[config.mk]
export PLATFORM = ihp-sg13g2
export DESIGN_NAME = cpu_sequencer
export DESIGN_NICKNAME = d
export VERILOG_FILES = /design/src/rtl/cpu_pkg.sv /design/src/rtl/alu8.sv /design/src/rtl/cpu_sequencer.sv
export SDC_FILE = /design/constraint.sdc
export NUM_CORES = 1
export LEC_CHECK = 0
export ABC_AREA = 1
export BUFFER_PORTS_ARGS = -buffer_cell sg13g2_buf_4
export CAP_MARGIN = 15
export CELL_PAD_IN_SITES_DETAIL_PLACEMENT = 0
export CELL_PAD_IN_SITES_GLOBAL_PLACEMENT = 2
export CORE_MARGIN = 25
export CORE_UTILIZATION = 32
export CTS_CLUSTER_DIAMETER = 40
export DETAILED_ROUTE_END_ITERATION = 8
export MAX_ROUTING_LAYER = Metal4
export PLACE_DENSITY_LB_ADDON = 0.1
export SLEW_MARGIN = 20
export SYNTH_ARGS = -nofsm -noshare
export SYNTH_HDL_FRONTEND = slang
export SYNTH_SLANG_ARGS = --single-unit
[constraint.sdc]
create_clock -name clk -period 1.6 [get_ports clk]
set_input_delay 0.16 -clock clk [delete_from_list [all_inputs] [get_ports clk]]
set_output_delay 0.16 -clock clk [all_outputs]
set_load 0.02 [all_outputs]
[src/rtl/cpu_pkg.sv]
// cpu_pkg: opcodes, instruction fields, FSM states and ALU ops for the 8-bit CPU
package cpu_pkg;
  localparam logic [3:0] OP_NOP  = 4'h0;
  localparam logic [3:0] OP_ADD  = 4'h1;
  localparam logic [3:0] OP_SUB  = 4'h2;
  localparam logic [3:0] OP_AND  = 4'h3;
  localparam logic [3:0] OP_OR   = 4'h4;
  localparam logic [3:0] OP_XOR  = 4'h5;
  localparam logic [3:0] OP_LDI  = 4'h6;
  localparam logic [3:0] OP_MOV  = 4'h7;
  localparam logic [3:0] OP_JMP  = 4'h8;
  localparam logic [3:0] OP_BEQZ = 4'h9;
  localparam logic [3:0] OP_HLT  = 4'hF;
  localparam int OPC_MSB = 15;
  localparam int OPC_LSB = 12;
  localparam int RD_MSB  = 11;
  localparam int RD_LSB  = 9;
  localparam int RS1_MSB = 8;
  localparam int RS1_LSB = 6;
  localparam int RS2_MSB = 5;
  localparam int RS2_LSB = 3;
  localparam int IMM_MSB = 7;
  typedef enum logic [2:0] {S_FETCH, S_DECODE, S_EXECUTE, S_WRITEBACK, S_HALT} state_t;
  typedef enum logic [2:0] {ALU_ADD, ALU_SUB, ALU_AND, ALU_OR, ALU_XOR, ALU_PASS} alu_op_t;
  function automatic alu_op_t alu_op_of(input logic [3:0] opc);
    return opc == OP_ADD ? ALU_ADD :
           opc == OP_SUB ? ALU_SUB :
           opc == OP_AND ? ALU_AND :
           opc == OP_OR  ? ALU_OR  :
           opc == OP_XOR ? ALU_XOR : ALU_PASS;
  endfunction
endpackage

[src/rtl/alu8.sv]
// alu8: combinational 8-bit ALU with carry/borrow and zero outputs
module alu8
  import cpu_pkg::*;
(
  input  logic [7:0] a,
  input  logic [7:0] b,
  input  alu_op_t    op,
  output logic [7:0] y,
  output logic       carry,
  output logic       zero
);
  logic [8:0] r;
  always_comb begin
    r = op == ALU_ADD ? {1'b0, a} + {1'b0, b} :
        op == ALU_SUB ? {1'b0, a} - {1'b0, b} :
        op == ALU_AND ? {1'b0, a & b} :
        op == ALU_OR  ? {1'b0, a | b} :
        op == ALU_XOR ? {1'b0, a ^ b} : {1'b0, a};
  end
  assign y = r[7:0];
  assign carry = r[8];
  assign zero = r[7:0] == 8'd0;
endmodule

[src/rtl/cpu_sequencer.sv]
// cpu_sequencer: four-cycle fetch/decode/execute/writeback controller with ALU and Z/C flags
module cpu_sequencer
  import cpu_pkg::*;
#(
  parameter logic [7:0] RESET_PC = 8'h00
) (
  input  logic        clk,
  input  logic        rst,
  output logic [7:0]  instr_addr,
  input  logic [15:0] instr_data,
  output logic [2:0]  rf_rd_addr1,
  output logic [2:0]  rf_rd_addr2,
  input  logic [7:0]  rf_rd_data1,
  input  logic [7:0]  rf_rd_data2,
  output logic        rf_write_en,
  output logic [2:0]  rf_wr_addr,
  output logic [7:0]  rf_wr_data,
  output logic        zero_flag,
  output logic        carry_flag,
  output logic        illegal_op,
  output logic        halted
);
  state_t state, state_n;
  logic [15:0] ir;
  logic [7:0] pc, a, b, imm, alu_a, alu_y, pc_n;
  logic [3:0] opc;
  logic alu_c, alu_z, flag_op, wr_op;
  assign opc = ir[OPC_MSB:OPC_LSB];
  assign imm = ir[IMM_MSB:0];
  assign flag_op = opc >= OP_ADD && opc <= OP_XOR;
  assign wr_op = opc >= OP_ADD && opc <= OP_MOV;
  assign alu_a = opc == OP_LDI ? imm : a;
  alu8 u_alu (.a(alu_a), .b(b), .op(alu_op_of(opc)), .y(alu_y), .carry(alu_c), .zero(alu_z));
  always_comb begin
    pc_n = opc == OP_JMP || (opc == OP_BEQZ && a == 8'd0) ? imm : pc + 8'd1;
    state_n = state == S_FETCH     ? S_DECODE :
              state == S_DECODE    ? S_EXECUTE :
              state == S_EXECUTE   ? S_WRITEBACK :
              state == S_WRITEBACK ? (opc == OP_HLT ? S_HALT : S_FETCH) : S_HALT;
  end
  always_ff @(posedge clk or posedge rst) begin
    if (rst) begin
      state <= S_FETCH;
      pc <= RESET_PC;
      ir <= '0;
      a <= '0;
      b <= '0;
      rf_wr_addr <= '0;
      rf_wr_data <= '0;
      zero_flag <= 1'b0;
      carry_flag <= 1'b0;
    end else begin
      state <= state_n;
      if (state == S_FETCH) ir <= instr_data;
      if (state == S_DECODE) begin
        a <= rf_rd_data1;
        b <= rf_rd_data2;
      end
      if (state == S_EXECUTE) begin
        rf_wr_data <= alu_y;
        rf_wr_addr <= ir[RD_MSB:RD_LSB];
        if (flag_op) begin
          zero_flag <= alu_z;
          carry_flag <= alu_c;
        end
      end
      if (state == S_WRITEBACK) pc <= pc_n;
    end
  end
  // Write enable is decoded from state so a reset in WRITEBACK drops it at once
  assign rf_write_en = state == S_WRITEBACK && wr_op;
  assign illegal_op = state == S_DECODE && opc >= 4'hA && opc <= 4'hE;
  assign halted = state == S_HALT;
  assign instr_addr = pc;
  assign rf_rd_addr1 = ir[RS1_MSB:RS1_LSB];
  assign rf_rd_addr2 = ir[RS2_MSB:RS2_LSB];
endmodule

## Word level (Yosys, flattened, before mapping)

Cells that the tools add are included.

| storage, ports and cells | value |
|---|---|
| register bits | 56 |
| latch bits | 0 |
| bits in writable memories | 0 |
| memory bits (read-only) | 0 |
| input bits | 34 |
| output and inout port bits | 30 |
| memories | 0 |

| operators by class | value |
|---|---|
| add/sub/neg operators | 3 |
| multiply operators | 0 |
| divide/modulo/power cells | 0 |
| magnitude comparators | 5 |
| equal/unequal tests | 17 |
| shifts and indexed selects | 0 |
| mux-type cells | 17 |
| bitwise gates (word level) | 3 |
| reduce and logical (&&, ||, !) cells | 12 |

Operators by type and width:

| cell | number |
|---|---|
| $mux 9 | 4 |
| $mux 3 | 9 |
| $mux 8 | 3 |
| $logic_not 8->1 | 2 |
| $eq 3x2->1 const B | 4 |
| $eq 4x3->1 const B | 3 |
| $eq 4x4->1 const B | 3 |
| $add 8x8->9 | 1 |
| $sub 8x8->9 | 1 |
| $add 8x1->8 const B | 1 |
| $and 8x8->8 | 1 |
| $eq 4x2->1 const B | 2 |
| $le 4x3->1 const B | 2 |
| $or 8x8->8 | 1 |
| $xor 8x8->8 | 1 |
| $eq 3x1->1 const B | 2 |
| $eq 3x3->1 const B | 2 |
| $logic_and 1x1->1 | 6 |
| $logic_not 3->1 | 2 |
| $eq 4x1->1 const B | 1 |
| $ge 4x1->1 const B | 1 |
| $ge 4x4->1 const B | 1 |
| $le 4x4->1 const B | 1 |
| $reduce_and 2->1 | 1 |
| 2 further kinds | 2 |

## Logic depth before layout (Yosys ltp)

Gate-level depths: netlist (run 1).

| depth | value |
|---|---|
| depth in word-level cells | 13 |
| mapped depth | 24 |
| depth with buffers taken out | 23 |

## Hierarchy

From an unflattened synthesis (run 1), not the netlist that was laid out.

| second synthesis, totals | value |
|---|---|
| cell total of the unflattened synthesis | 443 |
| area total of the unflattened synthesis | 6344.8 um^2 |

By module, submodules not included:

| module | instances | cells an instance | area an instance (um^2) | seq. area each (um^2) |
|---|---|---|---|---|
| cpu_sequencer | 1 | 272 | 4753.7 | 2743.4 |
| alu8 | 1 | 171 | 1591.0 | 0.0 |

## Worst setup path after synthesis (run 1)

Ideal clock, no wire load.

| timing path | value |
|---|---|
| kind | reg-to-reg |
| start point | reg ir[13] |
| end point | reg zero_flag |
| library setup time | 0.117 ns |
| data arrival time | 1.699 ns |
| slack | -0.215 ns |
| stages on the path, launching flop included | 20 |
| buffers on the path | 1 |
| cell sequence | dfrbpq_1 -> buf_16 -> inv_8 -> nor2_2 -> nand2_2 -> o21ai_1 -> xnor2_1 -> nand2_2 -> nand2_2 -> inv_2 -> o21ai_1 -> nand2_2 -> nand2_2 -> nand2_2 -> nand2_2 -> xnor2_1 -> nand2_1 -> a21oi_2 -> nand2_2 -> nand2_2 |

| on the way | value |
|---|---|
| word-level cells in the longest chain between the ends | 13 |
| elaborated cells between the ends (all ways) | 32 |
| those cells by class | add/sub: 2; order compare: 2; eq/ne: 10; mux: 11; bitwise: 3; reduce/logical: 4 |

Ends and longest elaborated chain:

| element | RTL line | RTL |
|---|---|---|
| from (decl) | cpu_sequencer.sv:24 | `logic [15:0] ir;` |
| from (signal assigned) | cpu_sequencer.sv:54 | `if (state == S_FETCH) ir <= instr_data;` |
| $eq 4x3->1 | cpu_pkg.sv:30 | `opc == OP_XOR ? ALU_XOR : ALU_PASS;` |
| $mux 1 | cpu_pkg.sv:30 |  |
| $mux 3 | cpu_pkg.sv:29 | `opc == OP_OR ? ALU_OR :` |
| $mux 3 | cpu_pkg.sv:28 | `opc == OP_AND ? ALU_AND :` |
| $mux 3 | cpu_pkg.sv:27 | `opc == OP_SUB ? ALU_SUB :` |
| $mux 3 | cpu_pkg.sv:26 | `return opc == OP_ADD ? ALU_ADD :` |
| $eq 3x3->1 | alu8.sv:18 | `op == ALU_XOR ? {1'b0, a ^ b} : {1'b0, a};` |
| $mux 8 | alu8.sv:18 |  |
| $mux 9 | alu8.sv:17 | `op == ALU_OR ? {1'b0, a \| b} :` |
| $mux 9 | alu8.sv:16 | `op == ALU_AND ? {1'b0, a & b} :` |
| $mux 9 | alu8.sv:15 | `op == ALU_SUB ? {1'b0, a} - {1'b0, b} :` |
| $mux 9 | alu8.sv:14 | `r = op == ALU_ADD ? {1'b0, a} + {1'b0, b} :` |
| $logic_not 8->1 | alu8.sv:22 | `assign zero = r[7:0] == 8'd0;` |
| to (signal assigned) | cpu_sequencer.sv:63 | `zero_flag <= alu_z;` |
| to (decl) | cpu_sequencer.sv:18 | `output logic zero_flag,` |

Several ways; a longest one is shown, not always the timed one.
A chain may end at the register's enable or synchronous reset.

## Worst setup path after layout (run 1)

Ends and elaborated chain as after synthesis.

==> results of run 1 <==
how the worst max path moves through the flow:
stage                                   from  slack (ns)                   endpoint  depth (start not counted)
after global placement    ir[15]$_DFFE_PP0P_       -0.24      zero_flag$_DFFE_PP0P_                         22
after floorplan           ir[13]$_DFFE_PP0P_       -0.19     carry_flag$_DFFE_PP0P_                         22
final                     ir[13]$_DFFE_PP0P_       -0.21      zero_flag$_DFFE_PP0P_                         19
after global routing      ir[13]$_DFFE_PP0P_       -0.40      zero_flag$_DFFE_PP0P_                         17
after detailed placement  ir[15]$_DFFE_PP0P_       -0.25  rf_wr_data[7]$_DFFE_PP0P_                         22
after CTS                 ir[13]$_DFFE_PP0P_       -0.21  rf_wr_data[7]$_DFFE_PP0P_                         19
worst max-delay path: stages, from the launching register on:
cell      delay (ns)
dfrbpq_2        0.22
inv_8           0.03
nor2_2          0.06
buf_2           0.10
nand3_1         0.10
nand2_1         0.08
nand2_1         0.08
o21ai_1         0.14
nand2_2         0.08
nand2_2         0.05
inv_2           0.03
o21ai_1         0.12
nand2_2         0.10
buf_1           0.08
a21o_1          0.14
a21oi_2         0.09
nand2_2         0.06
a21oi_2         0.07
nand2_2         0.06
nand2_2         0.03
layout by cell type (no fill, tap or decap), types with 10 or more instances in the layout:
cell type | Yosys | layout
o21ai_1 | 30 | 30
nand3_1 | 26 | 26
nand2_2 | 20 | 29
mux2_1 | 19 | 19
xnor2_1 | 10 | 10
a21oi_1 | 47 | 44
nand2_1 | 59 | 50
inv_1 | 59 | 59
nor2_1 | 47 | 47
buf_4 | 1 | 63
buf_8 | 1 | 11
dfrbpq_1 | 56 | 53
buf_1 | 18 | 110
registers in the layout, summed over array words and instances (netlist names):
name and count:
instr_addr 8, rf_wr_data 8, state 3, a 8, ir 16, zero_flag 1
rf_wr_addr 3, carry_flag 1, b 8
final cells by class:
| class | count | area [µm²] |
|---|---|---|
| inverters | 62 | 357 |
| multi-input cells | 303 | 2950 |
| flip-flops and latches | 56 | 2750 |
| repair buffers | 177 | 1790 |
| clock buffers | 16 | 263 |
| fillers | 1235 | 10800 |
stage by stage:
| step | area [µm²] | TNS, ns | cells |
|---|---|---|---|
| floorplan | 6230 | -0.710 | 444 |
| global route | 8110 | -2.39 | 614 |
| global placement | 7720 | -1.21 | 593 |
| CTS | 8080 | -1.05 | 613 |
| finish | 8110 | -1.03 | 614 |
| detailed placement | 7720 | -1.24 | 593 |
report_power, final:
| group | total (mW) | internal (mW) | switching (mW) |
|---|---|---|---|
| clock | 0.835 | 0.464 | 0.370 |
| sequential | 3.13 | 2.81 | 0.313 |
| combinational | 3.93 | 1.79 | 2.14 |
| total | 7.89 | 5.07 | 2.82 |
layer usage:
| layer | up-vias | GRT usage, % | share of wire, % |
|---|---|---|---|
| Metal1 | 1813 | - | - |
| Metal2 | 1479 | 14.0 | 54 |
| Metal5 | - | - | 0 |
| Metal4 | 0 | 0 | 1.2 |
| Metal3 | 33 | 9.15 | 45 |
logic make-up (layout without fill, tap and decap cells):
| family | Yosys count | after routing |
|---|---|---|
| compound gates | 91 | 91 |
| mux | 19 | 19 |
| xor+xnor | 13 | 13 |
| buf+inv | 85 | 255 |
| flops | 56 | 56 |
| simple gates | 180 | 180 |
repair_timing:
action,4_1_cts,5_1_grt
hold buffers,0,0
setup buffers,5,2
resized for setup,13,6
endpoints found under the setup margin,7,8
pin swaps,18,7
==> impl_metrics.py, run 1 <==
metrics = {
    "yosys": {
        "muxShareOfSynthArea_pct": 5.54,
        "yosysTopAreaCell": "dfrbpq_1",
        "synthTopCellsByArea": "dfrbpq_1, nand2_1, a21oi_1",
        "synth_comb_area_leader": "simple AND/OR/NAND/NOR gates",
        "ys_seq_elements": 56,
        "avgSynthCellArea_um2": 14.0,
        "synthFlopType": "dfrbpq_1",
        "synth.top_cell.area_share_pct": 44.1,
        "syn_area_mm2": 0.00623,
        "synth_compound_area_share_pct": 13.9,
        "syn_inst": 444,
        "syn-num-nets": 478,
        "yosys.area_share.simple_pct": 24.0,
        "ys_types": 31,
        "yosys_warnings": 1,
        "synth-xor-area-share_pct": 3.03,
        "synth_seq_area_share_pct": 44.1,
        "ys_top_cells_by_count": "inv_1, nand2_1, dfrbpq_1, a21oi_1, nor2_1",
    },
    "worst_hold_path": {
        "hold_class": "in -> reg",
        "hold_path_depth": 3,
        "hold_start": "instr_data[10]",
        "min_to": "ir[10]$_DFFE_PP0P_",
    },
    "timing": {
        "drv_fanout": 0,
        "setup_viol": 7,
        "finalWorstSetupSlack_ns": -0.211,
        "min_period_over_period_pct": 113,
        "rsz0062_at_grt": "yes",
        "drv_slew": 0,
        "slew_headroom_pct": 90.0,
        "worstMarginPinSlew_ns": 0.252,
        "holdWs_ns": 0.153,
        "clock.fmax_ghz": 0.552,
        "fin_crit_ns": 1.81,
        "final_hold_viol_count": 0,
        "final.setup_skew_ns": 0.00287,
    },
    "clocking": {
        "clk_pin_slew_ns": 0.03,
        "htree_levels": 3,
        "root_buffer": "buf_8",
        "clock_latency_ns": 0.18,
        "cts_tree": "done",
        "cts_buffers": 9,
        "cts_buffer_depth": 2,
        "cts_sinks": 56,
    },
    "place": {
        "port_buffers": 63,
        "gp_congestion": 0.611,
        "dp_hpwl_mm": 12.3,
        "pre_cts_ws_ns": -0.251,
    },
    "die": {
        "die_width_um": 189,
        "fp.dieArea_mm2": 0.0359,
        "core_area_mm2": 0.0189,
        "num_rows": 36,
        "taps": 0,
        "fp.dieH_um": 189,
        "start_util_pct": 33.0,
        "ioPinCount": 64,
    },
    "routing": {
        "wl_mm": 14.6,
        "drtAntennaViolNets": 0,
        "dr.pass1.iters": 4,
        "wl_metal4_um": 170,
        "wl_metal2_mm": 7.90,
        "viasPerCell": 5.42,
        "vias": 3325,
        "wl_per_cell_um": 23.8,
        "metal3_length_mm": 6.53,
        "route.detailed.drc": 0,
        "drt_iter0_markers": 157,
    },
    "pwr": {
        "pwr_density_cell_mw_per_mm2": 973,
        "static-leakage-power_nw": 709,
        "ir_drop_uv": 12700,
        "total_power_mw": 7.89,
    },
    "status": {
        "violations": "setup timing",
        "status": "complete, but fails checks",
    },
    "setup_path": {
        "rr_endpoint": "zero_flag$_DFFE_PP0P_",
        "cp-end-kind": "flip-flop",
        "crit_arrival_ns": 1.88,
        "cp_max_fo": 4,
        "critical_path_class": "reg -> reg",
        "reg2reg_depth": 19,
        "rr_startpoint": "ir[13]$_DFFE_PP0P_",
        "critPathLaunchType": "flip-flop",
        "crit_required_ns": 1.67,
        "r2r_slack_ns": -0.21,
    },
    "global_route": {
        "grt_pass1_wl_mm": 23.0,
        "grt_overflow_total": 0,
        "gr-usage-all-layers_pct": 7.83,
        "grt_pass1_vias": 3539,
        "grt_antenna_before_repair": 0,
        "grt_max_degree": 9,
    },
    "finish": {
        "layout-drive-gt1-share_pct": 20.4,
        "syn_to_final_growth_pct": 30.3,
        "nets": 643,
        "antenna_cells": 0,
        "final_core_util_pct": 43.0,
    },
    "run": {
        "max-cap-violations": 0,
    },
}
No activity file was read; power rests on OpenSTA's default activity.
==> run 2, diff against run 1 <==
--- a/config.mk
+++ b/config.mk
@@ -16,6 +16,7 @@
 export DETAILED_ROUTE_END_ITERATION = 8
 export MAX_ROUTING_LAYER = Metal4
 export PLACE_DENSITY_LB_ADDON = 0.1
+export SKIP_LAST_GASP = 1
 export SLEW_MARGIN = 20
 export SYNTH_ARGS = -nofsm -noshare
 export SYNTH_HDL_FRONTEND = slang
==> run 2 against run 1 <==
- the flow still finishes with violations (setup timing)
- critical path depth rose by 1
- die area did not move
- sequential cell count did not move
- via count fell by 0.51%
- sequential share of layout area did not move
- non-clock buffer count did not move
- core utilization did not move
- first-iteration DRC count rose by 0.64%
- critical path type unchanged
- clock skew barely moved
- power barely moved
- combinational power barely moved
- final cell count did not move
==> impl_metrics.py, run 2 (synthesis gave the netlist of run 1 again) <==
metrics = {
    "status": {
        "status": "complete, but fails checks",
        "violations": "setup timing",
    },
    "clocking": {
        "root_buffer": "buf_8",
        "clk_pin_slew_ns": 0.03,
        "clock_latency_ns": 0.18,
        "cts_buffer_depth": 2,
        "cts_buffers": 9,
        "htree_levels": 3,
        "cts_tree": "done",
        "hold_buffers": 0,
        "cts_sinks": 56,
    },
    "global_route": {
        "use_metal3_pct": 9.15,
        "grt_pass1_wl_mm": 23.0,
        "grt_pass1_vias": 3539,
        "grt_overflow_total": 0,
        "gr-usage-all-layers_pct": 7.83,
        "grtUsagemetal4_pct": 0,
        "grt_use_metal2_pct": 14.0,
        "grt_antenna_before_repair": 0,
        "gr-max-usage-layer": "Metal2",
        "grt_max_degree": 9,
    },
    "routing": {
        "wl_metal4_um": 152,
        "vias": 3308,
        "metal3_length_mm": 6.53,
        "dr.pass1.iters": 4,
        "wl_mm": 14.6,
        "wl_per_cell_um": 23.8,
        "route.detailed.drc": 0,
        "drtAntennaViolNets": 0,
        "viasPerCell": 5.39,
        "drt_iter0_markers": 158,
        "wl_metal2_mm": 7.92,
    },
    "setup_path": {
        "rr_startpoint": "ir[13]$_DFFE_PP0P_",
        "cpMostUsedCell": "nand2_2",
        "cp_max_fo": 4,
        "crit_arrival_ns": 1.89,
        "crit_chain": "inv_8 > nor2_2 > nand2_2 > buf_1 > buf_1 > o21ai_1 > inv_1 > nand2_1 > and2_1 > nand2_2 > buf_1 > nand3_1 > o21ai_1 > nand2_1 > nand3_1 > a21oi_2 > nand2_2 > a21oi_2 > nand2_2 > nand2_2",
        "crit_required_ns": 1.67,
        "slowest_delay_ns": 0.22,
        "r2r_slack_ns": -0.22,
        "cp.depth": 20,
        "path_buf_inv": 5,
        "reg2reg_depth": 20,
        "critical_path_class": "reg -> reg",
        "slowest_stage": "dfrbpq_2",
        "rr_endpoint": "zero_flag$_DFFE_PP0P_",
        "cp-end-kind": "flip-flop",
        "critical-path-top-delay-family": "simple AND/OR/NAND/NOR gates",
        "critPathLaunchType": "flip-flop",
    },
    "worst_hold_path": {
        "hold_class": "in -> reg",
        "hold_start": "instr_data[10]",
        "hold_path_depth": 3,
        "min_to": "ir[10]$_DFFE_PP0P_",
    },
    "die": {
        "fp.dieArea_mm2": 0.0359,
        "num_rows": 36,
        "core_area_mm2": 0.0189,
        "ioPinCount": 64,
        "fp.dieH_um": 189,
        "die_width_um": 189,
        "taps": 0,
        "start_util_pct": 33.0,
    },
    "timing": {
        "finalWorstSetupSlack_ns": -0.218,
        "clock.fmax_ghz": 0.550,
        "fin_setup_tns_ns": -1.06,
        "drv_slew": 0,
        "fin_crit_ns": 1.82,
        "slew_headroom_pct": 90.0,
        "setup_viol": 7,
        "holdWs_ns": 0.153,
        "drv_fanout": 0,
        "rsz0062_at_grt": "yes",
        "final.setup_skew_ns": 0.00291,
        "final_hold_viol_count": 0,
        "min_period_over_period_pct": 114,
        "worstMarginPinSlew_ns": 0.252,
    },
    "finish": {
        "layout-drive-gt1-share_pct": 20.4,
        "syn_to_final_growth_pct": 30.3,
        "largest_register_ffs": 16,
        "largest_register": "ir",
        "nets": 643,
        "antenna_cells": 0,
        "fillers": 1235,
        "layout_commonest_cell": "buf_1",
        "final_cell_mix": "buf_1, buf_4, inv_1, dfrbpq_1, nand2_1",
        "final_core_util_pct": 43.0,
    },
    "place": {
        "port_buffers": 63,
        "pre_cts_ws_ns": -0.251,
        "dp_hpwl_mm": 12.3,
        "gp_congestion": 0.611,
    },
    "pwr": {
        "ir_drop_uv": 12700,
        "static-leakage-power_nw": 709,
        "pwr_density_cell_mw_per_mm2": 974,
    },
    "run": {
        "max-cap-violations": 0,
    },
}
run 2: cell counts in the layout (fill, tap and decap cells not counted):
No cell type changed its count.
run 2: routing by layer:
metal   share of wire (%)  vias to the layer above
Metal5                  0                        -
Metal4                1.0                        0
Metal3                 45                       28
Metal2                 54                     1466
Metal1                  -                     1814
run 2: layout make-up:
type                    instances  area [µm²]  area share, %
flip-flops and latches         56        2750           33.9
clock buffers                  16         263           3.24
repair buffers                177        1790           22.1
inverters                      62         357           4.41
multi-input cells             303        2950           36.4
run 2: worst max-delay path by stage:
stage | startpoint | endpoint
after global routing | ir[13]$_DFFE_PP0P_ | zero_flag$_DFFE_PP0P_
after global placement | ir[15]$_DFFE_PP0P_ | zero_flag$_DFFE_PP0P_
after CTS | ir[13]$_DFFE_PP0P_ | rf_wr_data[7]$_DFFE_PP0P_
final | ir[13]$_DFFE_PP0P_ | zero_flag$_DFFE_PP0P_
after detailed placement | ir[15]$_DFFE_PP0P_ | rf_wr_data[7]$_DFFE_PP0P_
after floorplan | ir[13]$_DFFE_PP0P_ | carry_flag$_DFFE_PP0P_
run 2: per-stage QoR:
step / power [mW] / instances / area, µm²
after floorplan: 5.50 / 444 / 6230
after global placement: 6.94 / 593 / 7720
after detailed placement: 6.98 / 593 / 7720
after CTS: 7.94 / 613 / 8080
after global routing: 8.53 / 614 / 8110
final: 7.89 / 614 / 8110
run 2: where the power goes:
group | total [mW] | internal (mW) | switching [mW]
Clock | 0.835 | 0.464 | 0.370
Sequential | 3.13 | 2.81 | 0.312
Combinational | 3.93 | 1.79 | 2.14
run 2: worst min-delay path: stages:
cell and delay, ns:
buf_4 0.06, nor2_1 0.05, a21oi_1 0.03
run 2: repair_timing:
item,in CTS,in global routing
endpoints found under the setup margin,7,8
setup buffers,5,2
resized for setup,13,6
pin swaps,18,7
hold endpoints to repair,0,0
